<file path="config.mk">
export PLATFORM = asap7
export DESIGN_NAME = sobel_fetch_sequencer
export DESIGN_NICKNAME = d
export VERILOG_FILES = /design/src/rtl/sobel_pkg.sv /design/src/rtl/sobel_beat_counter.sv /design/src/rtl/sobel_fetch_sequencer.sv
export SDC_FILE = /design/constraint.sdc
export NUM_CORES = 1
export LEC_CHECK = 0
export ABC_CLOCK_PERIOD_IN_PS = 440
export BUFFER_PORTS_ARGS = -buffer_cell BUFx2_ASAP7_75t_R
export CORE_UTILIZATION = 38
export CORNER = TC
export CTS_CLUSTER_DIAMETER = 40
export DETAILED_ROUTE_END_ITERATION = 12
export PLACE_DENSITY = 0.6
export SLEW_MARGIN = 20
export SYNTH_ARGS = -nofsm -noshare
export SYNTH_HDL_FRONTEND = slang
export SYNTH_SLANG_ARGS = --single-unit
</file>
<file path="constraint.sdc">
# times in ps, capacitances in fF
create_clock -name clk -period 440 [get_ports clk]
set_input_delay 88 -clock clk [delete_from_list [all_inputs] [get_ports clk]]
set_output_delay 88 -clock clk [all_outputs]
set_load 5 [all_outputs]
</file>
<file path="src/rtl/sobel_pkg.sv">
// Shared types and constants for the Sobel window fetch path.
// Pure declarations; no latency.
// No flow control here.
package sobel_pkg;

  localparam int PIX_W        = 16;
  localparam int WORD_W       = 64;
  localparam int PIX_PER_WORD = 4;
  localparam int DEFAULT_AW   = 22;

  typedef enum logic [1:0] {
    ST_IDLE  = 2'd0,
    ST_FETCH = 2'd1,
    ST_SHIFT = 2'd2,
    ST_DONE  = 2'd3
  } state_t;

endpackage

</file>
<file path="src/rtl/sobel_beat_counter.sv">
// Modulo-BEATS shift beat counter with synchronous clear and enable.
// last_o is combinational from the count; the count updates one cycle after en.
// Holding en low (stall) freezes the count, so the current beat repeats.
module sobel_beat_counter #(
  parameter int BEATS = 3,
  localparam int BW   = $clog2(BEATS + 1)
) (
  input  logic clk,
  input  logic reset,
  input  logic clr,
  input  logic en,
  output logic last_o
);

  localparam logic [BW-1:0] LAST_BEAT = BW'(BEATS - 1);

  logic [BW-1:0] beat_q;
  logic [BW-1:0] beat_d;

  assign last_o = (beat_q == LAST_BEAT);

  // Next beat: clear wins, then wrap on the last beat, otherwise count up.
  always_comb begin
    beat_d = beat_q;
    if (clr) begin
      beat_d = '0;
    end else if (en) begin
      beat_d = last_o ? '0 : beat_q + BW'(1);
    end
  end

  // Beat register.
  always_ff @(posedge clk) begin
    if (reset) begin
      beat_q <= '0;
    end else begin
      beat_q <= beat_d;
    end
  end

endmodule

</file>
<file path="src/rtl/sobel_fetch_sequencer.sv">
// Walks a word range, one read per word, then load + BEATS shift pulses per word.
// First read request 1 cycle after start; zero-wait word costs 1 + BEATS cycles.
// Waits indefinitely for rd_valid_i; stall_i freezes only the shift beats.
module sobel_fetch_sequencer
  import sobel_pkg::*;
#(
  parameter int START_ADDR    = 0,
  parameter int END_ADDR      = 4194303,
  parameter int WORDS_PER_ROW = 512,
  parameter int BEATS         = 3,
  parameter int AW            = DEFAULT_AW
) (
  input  logic          clk,
  input  logic          reset,
  input  logic          start_i,
  input  logic          stall_i,
  output logic          rd_req_o,
  output logic [AW-1:0] rd_addr_o,
  input  logic          rd_valid_i,
  output logic          load_o,
  output logic          shift_o,
  output logic          window_valid_o,
  output logic          row_start_o,
  output logic          busy_o,
  output logic          frame_done_o
);

  localparam int            CW       = $clog2(WORDS_PER_ROW);
  localparam logic [AW-1:0] START_A  = AW'(START_ADDR);
  localparam logic [AW-1:0] END_A    = AW'(END_ADDR);
  localparam logic [CW-1:0] COL_LAST = CW'(WORDS_PER_ROW - 1);

  state_t        state_q, state_d;
  logic [AW-1:0] addr_q, addr_d;
  logic [CW-1:0] col_q, col_d;

  logic beat_clr;
  logic beat_en;
  logic beat_last;

  sobel_beat_counter #(
    .BEATS (BEATS)
  ) u_beat (
    .clk    (clk),
    .reset  (reset),
    .clr    (beat_clr),
    .en     (beat_en),
    .last_o (beat_last)
  );

  assign rd_addr_o = addr_q;

  // The first word of a row only primes the 128-bit window, so its shifts are never valid.
  assign window_valid_o = shift_o && (col_q != '0);

  // Next-state and output decode; rd_valid_i is only honoured while fetching.
  always_comb begin
    state_d      = state_q;
    addr_d       = addr_q;
    col_d        = col_q;
    rd_req_o     = 1'b0;
    load_o       = 1'b0;
    shift_o      = 1'b0;
    row_start_o  = 1'b0;
    busy_o       = 1'b0;
    frame_done_o = 1'b0;
    beat_clr     = 1'b1;
    beat_en      = 1'b0;

    case (state_q)
      ST_IDLE: begin
        if (start_i) begin
          state_d = ST_FETCH;
          addr_d  = START_A;
          col_d   = '0;
        end
      end

      ST_FETCH: begin
        busy_o   = 1'b1;
        rd_req_o = 1'b1;
        if (rd_valid_i) begin
          load_o      = 1'b1;
          row_start_o = (col_q == '0);
          state_d     = ST_SHIFT;
        end
      end

      ST_SHIFT: begin
        busy_o   = 1'b1;
        beat_clr = 1'b0;
        beat_en  = !stall_i;
        shift_o  = !stall_i;
        // A stall on the final beat holds everything, so that beat repeats.
        if (!stall_i && beat_last) begin
          if (addr_q == END_A) begin
            state_d = ST_DONE;
          end else begin
            addr_d  = addr_q + AW'(1);
            col_d   = (col_q == COL_LAST) ? '0 : col_q + CW'(1);
            state_d = ST_FETCH;
          end
        end
      end

      ST_DONE: begin
        frame_done_o = 1'b1;
        state_d      = ST_IDLE;
      end

      default: begin
        state_d = ST_IDLE;
      end
    endcase
  end

  // State, address and column registers.
  always_ff @(posedge clk) begin
    if (reset) begin
      state_q <= ST_IDLE;
      addr_q  <= START_A;
      col_q   <= '0;
    end else begin
      state_q <= state_d;
      addr_q  <= addr_d;
      col_q   <= col_d;
    end
  end

endmodule

</file>
# Yosys cells after proc, flatten, opt, wreduce, memory -nomap -nowiden
# Index checks and enable logic that the tools add are counted.
# word_totals
regBits	35
output_inout_bits	29
# classes
add_sub_neg	3
n_eq_ne	10
mux	23
bitwise_logic	1
n_reduce_logical	11
# ops
op	count
$mux 22	3
$pmux 22 s2	1
$mux 9	4
$add 22x1->22 const B	1
$eq 22x22->1 const B	1
$pmux 9 s2	1
$mux 2	5
$add 9x1->9 const B	1
$eq 9x9->1 const B	1
$logic_not 9->1	1
$reduce_bool 9->1	1
$mux 1	8
$ne 2x2->1 const B	4
$pmux 2 s4	1
$eq 2x2->1 const B	3
$reduce_and 4->1	1
$reduce_or 2->1	2
$reduce_and 3->1	1
$add 2x1->2 const B	1
$eq 2x1->1 const B	1
$logic_and 1x1->1	2
$logic_not 2->1	1
$reduce_bool 2->1	1
$logic_not 1->1	1
$not 1->1	1

# Logic depth before layout (Yosys ltp)
# Gate-level depths: netlist of run 1.
# depth
word_depth	5
depth_mapped	8
depth_no_buf	5

# By module
# Synthesis of run 1 repeated with hierarchy kept, for this count alone.
# unflattened
cells_unflattened	274
area_unflattened_um2	33.505
# by_module_without_submodules
mod	n_inst	cells_per_inst	area_per_inst_um2
sobel_fetch_sequencer	1	263	32.134
sobel_beat_counter	1	11	1.371

# Worst setup path before layout of run 1
# Ideal clock, no wire load.
# synth_timing
path_kind	reg2reg
startpoint	register addr_q[3], in the netlist rd_addr_o[3]
endpoint	register addr_q[9], in the netlist rd_addr_o[9]
setup_time_ps	21.6
t_arrival_ps	326.7
required_ps	418.4
slack_ps	91.6
stages_incl_launch_ff	8
synth_period_minus_slack_ps	348.4
path_cell_list	DFFHQNx1 OR5x1 OR5x1 BUFx6f OR5x1 AND2x4 BUFx12f AOI22x1
# synth_between
elab_chain_len	4
# synth_lines
element	line_no	rtl
from (decl)	sobel_fetch_sequencer.sv:34	logic [AW-1:0] addr_q, addr_d;
from (signal assigned)	sobel_fetch_sequencer.sv:125	addr_q <= addr_d;
$add 22x1->22	sobel_fetch_sequencer.sv:99	addr_d = addr_q + AW'(1);
$mux 22	sobel_fetch_sequencer.sv:96	if (addr_q == END_A) begin
$mux 22	sobel_fetch_sequencer.sv:95	if (!stall_i && beat_last) begin
$pmux 22 s2	sobel_fetch_sequencer.sv:70	case (state_q)
# Parallel ways exist; a longest one is shown, timed or not. The select of a mux whose other input is x is not followed.
# A chain may end at the register's enable or synchronous reset.

# Worst setup path in the final report of run 1
# layout_timing
startpoint	register addr_q[3], in the netlist rd_addr_o[3]
endpoint	register col_q[6]
# layout_between
elab_chain_len	3
# layout_lines
element	line_no	rtl
$eq 22x22->1	sobel_fetch_sequencer.sv:96	
$ne 2x2->1 (no line)	n/a	
$reduce_and 4->1 (no line)	n/a	
to (signal assigned)	sobel_fetch_sequencer.sv:126	col_q <= col_d;
to (decl)	sobel_fetch_sequencer.sv:35	logic [CW-1:0] col_q, col_d;
# No other way between the ends.

==> results of run 1 <==
[sequential cells by signal, indices dropped and copies added, names as in the netlist]
name / cells
col_q: 9
rd_addr_o: 22
u_beat.beat_q: 2
state_q: 2
[report_power, final]
group | internal (W) | switching [W] | total [W]
registers | 0.0000958 | 0.00000388 | 0.0000997
logic | 0.0000113 | 0.0000201 | 0.0000314
clock network | 0.0000220 | 0.0000316 | 0.0000537
[cells in the mapped netlist]
| cell | count |
|---|---|
| NOR3x1 | 1 |
| BUFx2 | 14 |
| OA211x2 | 3 |
| NOR2x1 | 6 |
| AO32x1 | 1 |
| DFFHQNx1 | 35 |
| AND2x4 | 1 |
| INVx1 | 31 |
| BUFx6f | 1 |
| AO21x1 | 3 |
| OA21x2 | 4 |
| OR5x1 | 8 |
| BUFx3 | 1 |
| BUFx12f | 2 |
| OR4x1 | 17 |
| OAI21x1 | 11 |
| NAND2x1 | 19 |
| AO22x1 | 1 |
| AND2x2 | 3 |
| AND4x1 | 2 |
| OR3x1 | 27 |
| AOI211x1 | 1 |
| OAI22x1 | 2 |
| AND3x1 | 8 |
| AOI22x1 | 23 |
| AOI21x1 | 3 |
| OR2x2 | 10 |
[logic make-up (layout without fill, tap and decap cells)]
kind of cell	Yosys count	in the layout	synth area share, %
AO/OA/AOI/OAI	52	52	22.7
AND/OR/NAND/NOR	102	102	32.3
buffers and inverters	49	77	10.6
flip-flops	35	35	34.4
[worst max-delay path, delay by kind of cell (launching register included)]
family / cells / cell delay, ps
simple gates: 4 / 260
flops: 1 / 77
compound gates: 1 / 27
[cell usage in the layout (no fill, tap or decap), types with 6 or more instances in the layout]
cell / n
AND3x1: 8
AOI22x1: 23
BUFx2: 39
DFFHQNx1: 35
INVx1: 31
NAND2x1: 19
NOR2x1: 6
OAI21x1: 11
OR2x2: 10
OR3x1: 27
OR4x1: 17
OR5x1: 8
[worst max path at each step]
| stage | endpoint | slack [ps] | depth (start not counted) |
|---|---|---|---|
| 6_report | col_q[6] | 50 | 5 |
| 5_1_grt | col_q[8] | 46 | 5 |
| 4_1_cts | col_q[5] | 58 | 5 |
| 3_5_place_dp | col_q[2] | 65 | 5 |
| 3_3_place_gp | col_q[7] | 69 | 5 |
| 2_1_floorplan | rd_addr_o[9] | 92 | 7 |
[per-stage QoR]
| stage | setup slack, ps | cells | util (%) |
|---|---|---|---|
| after floorplan | 91.6 | 238 | - |
| after global placement | 69.1 | 322 | 42.9 |
| after detailed placement | 64.8 | 322 | 42.9 |
| after CTS | 57.7 | 330 | 43.8 |
| after global routing | 45.7 | 330 | 43.8 |
| final | 50.1 | 330 | 43.8 |
[layer usage]
layer / share of wire [%] / GRT usage (%)
M2: 42 / 13.6
M3: 48 / 12.5
M4: 5.4 / 1.98
M5: 4.3 / 1.99
M6: 0 / 0
M7: 0 / 0
[cell type report]
cell class	count	area (um^2)	area share [%]
multi-input cells	154	16.3	48.9
flip-flops and latches	35	10.2	30.7
repair buffers	38	2.90	8.72
well taps	64	1.87	5.61
inverters	31	1.36	4.07
clock buffers	8	0.671	2.01
==> summary.md, run 1 <==
| Metric | Value |
|---|---|
| FF-to-FF path depth | 5 |
| TritonCTS Buffers | 5 |
| Crit. Startpoint | rd_addr_o[3] |
| Final Instance Area | 33.3 um^2 |
| Setup Total Neg Slack | 0 ps |
| MaxCap Viol Count | 0 |
| Pwr dens | 5550 mW/mm^2 |
| Final WL | 578 um |
| Post-Route Skew | 5.29 ps |
| Final Setup Violations | 0 |
| Final Slew Violations | 0 |
| Final Hold Viols | 0 |
| Final ANT Viol Nets | 0 |
| First-pass GRT wire length | 931 um |
| PortBufs | 33 |
| Post-Syn Instances | 238 |
| M4 Wirelength | 31 um |
| Die ar. | 117 um^2 |
| Max Root-Sink Buffers | 2 |
| Ranking of synthesized cells by area | DFFHQNx1 (34%), AOI22x1 (11%), OR3x1 (8.0%) |
| Crit path cell chain | OR5x1 > OR5x1 > OR5x1 > AND2x4 > AOI22x1 |
| Routability congestion estimate | 0.545 |
| Crit-path max FO | 25 |
| Synth unique cells | 27 |
| Placed Area | 32.6 um^2 |
| Root Buffer | BUFx2 |
| Final Power | 0.000185 W |
| Die Y-Extent | 10.8 um |
| Clock insertion delay at the later pin of the skew report | 53 ps |
| Largest net degree at the start of global routing | 26 |
| Top cell type's share of synthesized area | 34.4% |
| Seq cells post-synth | 35 |
| Rel. slew slack | 62.9% |
| Chip Width | 10.8 um |
| WL/cell | 1.75 um |
| Hold-fix buffers at CTS | 0 |
| Mapped Nets | 243 |
| M3 Routed Length | 278 um |
| Worst vdd ir | 1.07 mV |
| Nature of the critical path endpoint | register |
| Synthesized cell area | 29.6 um^2 |
| Hold Crit Start | reset |
| Remaining Overflow, GRT | 0 |
| Period utilization | 88.6% |
| Syn_area_per_cell | 0.124 um^2 |
| Share of the yosys chip area belonging to registers | 34.4% |
| Number of global-route vias before repair | 2098 |
| Setup bufs post-CTS | 0 |
| Initial Util | 39.0% |
| # rows | 32 |
| CTS tree | built |
| Total Nets Final | 270 |
| Hold path cells | 2 |
| Leak Pwr | 28.7 nW |
| HP Class | in2reg |
| Crit path largest cell delay | 81 ps |
| Via count of the routed design | 2242 |
| GRT Total Usage | 6.20% |
| Kind of critical path | reg2reg |
| Sink Count | 35 |
| Status | finished, final reports clean |
| Clock transition at path regs | 33 ps |
| Fmax | 2560 MHz |
| P&R area growth vs syn | 12.4% |
| Filler cell count | 438 |
| Share of layout cells above drive strength 1 | 25.2% |
| Std-Cell Core Area | 76.0 um^2 |
| Unrepaired setup endpoints after global routing | no |
| Crit Reg-Reg Startpoint | rd_addr_o[3] |
| WL M2 | 242 um |
| Slowest-stage cell, CP | OR5x1 |
| Tmin final | 390 ps |
| CP Launch Type | register |
| Total number of yosys warnings | 1 |
| R2r endpoint | col_q[6] |
| CP dominant cell by count | OR5x1 |
| Required @ worst endpoint | 476 ps |
| # IOs | 34 |
| # DRC | 0 |
| Slew @ Worst Pin | 119 ps |
| H-tree depth | 2 |
| Biggest area consumer among synthesized cells | DFFHQNx1 |
| Drt initial violations | 56 |
| Setup slack, reg-to-reg | 50 ps |
| Antenna diode count | 0 |
| DRT Pass-1 Iters | 3 |
| CP arrival | 426 ps |
| Vias per inst | 6.79 |
| Post_cts resized | 0 |
| Min Hold Slack | 52.6 ps |
| Placed wire-length estimate | 404 um |
| Hold Path Sink | state_q[0] |
Power figures use the tool's default switching activity.
==> inputs of run 2 (changes only) <==
CORE_MARGIN = 1.5   (was default)
==> run 2 against run 1 <==
Effect of this change:
- via count rose by 1.1%
- clock skew rose by 1.2 ps
- die area rose by 19%
- critical endpoint is now col_q[5]
- highest routed layer unchanged
==> summary.md, run 2 (same netlist as run 1, synthesis figures left out) <==
| Metric | Value |
|---|---|
| Final Slew Violations | 0 (unchanged) |
| Routing usage on M3 | 10.5% (-2.0 points) |
| HP Class | in2reg |
| Placed wire-length estimate | 411 um (+1.7%) |
| Slew @ Worst Pin | 226 ps (+107 ps) |
| Initial Util | 39.0% (unchanged) |
| FF-to-FF path depth | 5 (unchanged) |
| Final Hold Viols | 0 (unchanged) |
| TritonCTS Buffers | 5 (unchanged) |
| Die ar. | 140 um^2 (+19%) |
| Total Nets Final | 269 (-0.37%) |
| Share of layout cells above drive strength 1 | 24.6% (-0.57 points) |
| Routability congestion estimate | 0.534 (-2.1%) |
| Area taken by multi-input logic gates | 16.3 um^2 (unchanged) |
| Root Buffer | BUFx2 |
| Global routing's busiest layer | M2 |
| MaxCap Viol Count | 0 (unchanged) |
| CP Launch Type | register |
| Grt M2 use | 11.3% (-2.3 points) |
| Period utilization | 88.4% (-0.25 points) |
| Remaining Overflow, GRT | 0 (unchanged) |
| Post_cts resized | 0 (unchanged) |
| WL/cell | 1.81 um (+3.6%) |
| # rows | 32 (unchanged) |
| # IOs | 34 (unchanged) |
| Chip Width | 11.8 um (+9.2%) |
| Std-Cell Core Area | 76.0 um^2 (unchanged) |
| GRT Total Usage | 5.21% (-1.0 points) |
| Final Setup Violations | 0 (unchanged) |
| PortBufs | 33 (unchanged) |
| Vias per inst | 6.91 (+1.7%) |
| Nature of the critical path endpoint | register |
| Worst vdd ir | 1.37 mV (+29%) |
| Drt initial violations | 65 (+16%) |
| Setup bufs post-CTS | 0 (unchanged) |
| CP arrival | 425 ps (about the same) |
| First-pass GRT wire length | 949 um (+1.9%) |
| Register area | 10.2 um^2 (unchanged) |
| # DRC | 0 (unchanged) |
| Most frequent cells in the layout | BUFx2 (38), DFFHQNx1 (35), INVx1 (31) |
| Number of global-route vias before repair | 2076 (-1.0%) |
| H-tree depth | 2 (unchanged) |
| Rel. slew slack | 29.5% (-33 points) |
| Unrepaired setup endpoints after global routing | no |
| Required @ worst endpoint | 476 ps (about the same) |
| Crit-path max FO | 25 (unchanged) |
| M4 GRT Util | 1.71% (-0.28 points) |
| DRT Pass-1 Iters | 2 (-1) |
| Filler cell count | 416 (-5.0%) |
| Placed Area | 32.5 um^2 (-0.27%) |
| Status | finished, final reports clean |
| Hold-fix buffers at CTS | 0 (unchanged) |
| Clock insertion delay at the later pin of the skew report | 54 ps (about the same) |
| Max reg flops | 22 (unchanged) |
| Largest net degree at the start of global routing | 31 (+19%) |
| Kind of critical path | reg2reg |
| Leak Pwr | 28.7 nW (about the same) |
| Via count of the routed design | 2267 (+1.1%) |
| Final Instance Area | 33.2 um^2 (-0.22%) |
| Sink Count | 35 (unchanged) |
| Clock transition at path regs | 35 ps (+3 ps) |
| Pwr dens | 5650 mW/mm^2 (+1.8%) |
| Hold path cells | 2 (unchanged) |
| Tmin final | 389 ps (-1.11 ps) |
| Post-Route Skew | 6.45 ps (+1.17 ps) |
| Final WL | 595 um (+2.9%) |
| CTS tree | built |
| P&R area growth vs syn | 12.1% |
| Die Y-Extent | 11.8 um (+9.2%) |
| Antenna diode count | 0 (unchanged) |
| Setup Total Neg Slack | 0 ps (unchanged) |
| Fmax | 2570 MHz (+0.29%) |
| Final ANT Viol Nets | 0 (unchanged) |
| Most common cell after layout, fill and taps aside | BUFx2 |
| Max Root-Sink Buffers | 2 (unchanged) |
run 2: changes by cell type in the layout (fill, tap and decap cells not counted):
cell | previous run | this run
BUFx4f | 2 | 1
BUFx10 | 0 | 1
BUFx2 | 39 | 38
BUFx3 | 4 | 3
run 2: per-stage QoR:
| stage | total power [W] | hold WS, ps | setup slack, ps | std cells | util, % |
|---|---|---|---|---|---|
| detailed placement | 0.000135 | 57.0 | 65.3 | 321 | 42.8 |
| global route | 0.000192 | 49.9 | 45.1 | 328 | 43.7 |
| CTS | 0.000188 | 52.1 | 57.2 | 328 | 43.7 |
| global placement | 0.000135 | 57.4 | 69.8 | 321 | 42.8 |
| floorplan | 0.000133 | 53.5 | 91.6 | 238 | - |
| finish | 0.000188 | 53.7 | 51.2 | 328 | 43.7 |
run 2: worst paths after layout:
| check | start | end | slack, ps |
|---|---|---|---|
| worst max-delay path | rd_addr_o[5] | col_q[5] | 51 |
| worst min-delay path | reset | rd_addr_o[21] | 54 |
| worst max register to register | rd_addr_o[5] | col_q[5] | 51 |
| worst min register to register | rd_addr_o[7] | rd_addr_o[7] | 56 |
run 2: area by class of cell:
type	instances	share of cell area, %
inverter	31	4.08
timing repair buffer	37	8.47
multi-input combinational	154	49.0
tap	64	5.62
clock buffer	7	2.06
sequential	35	30.7
run 2: worst max-delay path, cell delays in order, from the launching register on:
cell	delay (ps)
DFFHQNx1	73
OR5x1	66
OR5x1	82
OR5x1	66
AND2x4	52
AOI22x1	26
run 2: layer usage:
| layer | share of wire [%] | up-vias | routed length [um] |
|---|---|---|---|
| M3 | 49 | 104 | 289 |
| M5 | 4.2 | 0 | 25 |
| M2 | 42 | 1237 | 249 |
| M6 | 0 | 0 | 0 |
| M7 | 0 | - | 0 |
| M4 | 5.2 | 29 | 31 |
| M1 | - | 897 | - |
run 2: power by group:
group / total (W) / switching, W / internal [W]
clock: 0.0000568 / 0.0000316 / 0.0000252
sequential: 0.0000996 / 0.00000382 / 0.0000958
combinational: 0.0000312 / 0.0000202 / 0.0000110
==> inputs of run 3 (changes only) <==
ABC_AREA = 0   (was default)
ABC_CLOCK_PERIOD_IN_PS = 488   (was 440)
PLACE_DENSITY = default   (was 0.6)
clock period = 488 ps   (was 440 ps; I/O delays follow)
==> run 3 against run 2 <==
Effect of this change:
- clock skew decreased by 2.0 ps
- sequential share of layout area is 0.26 points higher
- register-to-register slack gained 42 ps
- global-route usage is 0.21 points lower
- clock-buffer cell count is 1 higher
- power decreased by 12%
- combinational power fell by 12%
- setup slack improved by 42 ps
- routed wire length decreased by 4.0%
- sequential power shrank 9.8%
- critical path type unchanged
- critical endpoint is now col_q[4]
- largest power group unchanged
==> summary.md, run 3 (same netlist as run 1, synthesis figures left out) <==
| Metric | Value |
|---|---|
| Status | finished, final reports clean |
| CP dominant cell by count | OR5x1 |
| Root Buffer | BUFx2 |
| Via count of the routed design | 2180 (-3.8%) |
| # IOs | 34 (unchanged) |
| H-tree depth | 2 (unchanged) |
| Fmax | 2540 MHz (-1.4%) |
| Sink Count | 35 (unchanged) |
| # DRC | 0 (unchanged) |
| Crit path largest cell delay | 84 ps (+2 ps) |
| Setup bufs post-CTS | 0 (unchanged) |
| CP Launch Type | register |
| TritonCTS Buffers | 5 (unchanged) |
| Initial Util | 39.0% (unchanged) |
| Worst Slack Setup Final | 93.6 ps (+42.4 ps) |
| Final WL | 571 um (-4.0%) |
| Crit path cell chain | OR3x1 > OR5x1 > OR5x1 > AND2x4 > AOI22x1 |
| Dpl ws | 104 ps (+38.4 ps) |
| Post-Route Skew | 4.45 ps (-2.01 ps) |
| Number of global-route vias before repair | 1973 (-5.0%) |
| Clock transition at path regs | 34 ps (about the same) |
| Leak Pwr | 28.1 nW (-2.2%) |
| Slew @ Worst Pin | 217 ps (-8.53 ps) |
| Final Slew Violations | 0 (unchanged) |
| CP arrival | 432 ps (+6 ps) |
| Die Y-Extent | 11.8 um (unchanged) |
| # rows | 32 (unchanged) |
| HP Class | reg2reg |
| Bufs and invs on worst path | 0 (unchanged) |
| Required @ worst endpoint | 525 ps (+49 ps) |
| Remaining Overflow, GRT | 0 (unchanged) |
| Rel. slew slack | 32.1% (+2.7 points) |
| Period utilization | 80.8% (-7.5 points) |
| Clock insertion delay at the later pin of the skew report | 53 ps (about the same) |
| Placed wire-length estimate | 402 um (-2.2%) |
| DRT Pass-1 Iters | 4 (+2) |
| Max Root-Sink Buffers | 2 (unchanged) |
| CTS tree | built |
| Routability congestion estimate | 0.540 (+1.2%) |
| Worst vdd ir | 1.19 mV (-13%) |
| Vias per inst | 6.69 (-3.2%) |
| Nature of the critical path endpoint | register |
| Tmin final | 394 ps (+5.63 ps) |
| P&R area growth vs syn | 11.2% |
| Kind of critical path | reg2reg |
| Final Hold Viols | 0 (unchanged) |
| Share of layout cells above drive strength 1 | 24.0% (-0.58 points) |
| Setup Total Neg Slack | 0 ps (unchanged) |
| Total Nets Final | 266 (-1.1%) |
| Slowest-stage cell, CP | OR5x1 |
| Post-Route Utilization | 43.3% (-0.36 points) |
| MaxCap Viol Count | 0 (unchanged) |
| First-pass GRT wire length | 916 um (-3.5%) |
| Post_cts resized | 0 (unchanged) |
| Die ar. | 140 um^2 (unchanged) |
| Pwr dens | 5040 mW/mm^2 (-11%) |
| PortBufs | 33 (unchanged) |
| Antenna diode count | 0 (unchanged) |
| Chip Width | 11.8 um (unchanged) |
| Hold-fix buffers at CTS | 0 (unchanged) |
| Unrepaired setup endpoints after global routing | no |
| Drt initial violations | 50 (-23%) |
| WL/cell | 1.75 um (-3.4%) |
| Max reg flops | 22 (unchanged) |
| Final ANT Viol Nets | 0 (unchanged) |
| GRT Total Usage | 5.00% (-0.21 points) |
| Final Setup Violations | 0 (unchanged) |
| Largest net degree at the start of global routing | 31 (unchanged) |
| Min Hold Slack | 56.7 ps (+2.96 ps) |
| Std-Cell Core Area | 76.0 um^2 (unchanged) |
| Largest delay share family, worst path | simple AND/OR/NAND/NOR gates |
| Most frequent cells in the layout | BUFx2 (39), DFFHQNx1 (35), INVx1 (31) |
| Most common cell after layout, fill and taps aside | BUFx2 |
| Crit-path max FO | 25 (unchanged) |
run 3: cell count changes in the layout (fill, tap and decap cells not counted), sizes merged:
cell  previous run  this run
BUF             44        42
run 3: stage by stage:
| step | instances | cell area (um^2) | power, W |
|---|---|---|---|
| 2_1_floorplan | 238 | 29.6 | 0.000120 |
| 3_3_place_gp | 318 | 32.3 | 0.000121 |
| 3_5_place_dp | 318 | 32.3 | 0.000121 |
| 4_1_cts | 326 | 32.9 | 0.000167 |
| 5_1_grt | 326 | 32.9 | 0.000171 |
| 6_report | 326 | 32.9 | 0.000166 |
run 3: report_power, final:
group | internal [W] | leakage [nW] | switching (W)
clock network | 0.0000198 | 0.682 | 0.0000290
registers | 0.0000863 | 7.68 | 0.00000342
logic | 0.00000955 | 19.7 | 0.0000178
run 3: final cells by class:
class                           instances  area (um^2)
Inverter                               31         1.36
Tap cell                               64         1.87
Timing Repair Buffer                   34         2.55
Clock buffer                            8        0.671
Fill cell                             409         43.1
Multi-Input combinational cell        154         16.3
Sequential cell                        35         10.2
run 3: worst reg2reg max path, delay by kind of cell (launching register included):
kind               cells  stage delay, ps
DFF                    1              75
AOI/OAI and AO/OA      1              33
and+or+nand+nor        4             271
run 3: worst paths after layout:
check | start | endpoint | slack [ps] | depth (start not counted)
worst min-delay path | rd_addr_o[7] | rd_addr_o[7] | 57 | 1
worst max register to register | rd_addr_o[0] | col_q[4] | 94 | 5
worst max-delay path | rd_addr_o[0] | col_q[4] | 94 | 5
worst min register to register | rd_addr_o[7] | rd_addr_o[7] | 57 | 1
run 3: metal layers:
layer / GRT usage (%) / part of all wire, % / wire (um) / vias up
M7: 0 / 0 / 0 / -
M6: 0 / 0 / 0 / 0
M5: 1.82 / 4.6 / 26 / 0
M4: 1.59 / 6.1 / 35 / 31
M3: 9.55 / 48 / 275 / 96
M2: 11.4 / 41 / 234 / 1161
M1: - / - / - / 892
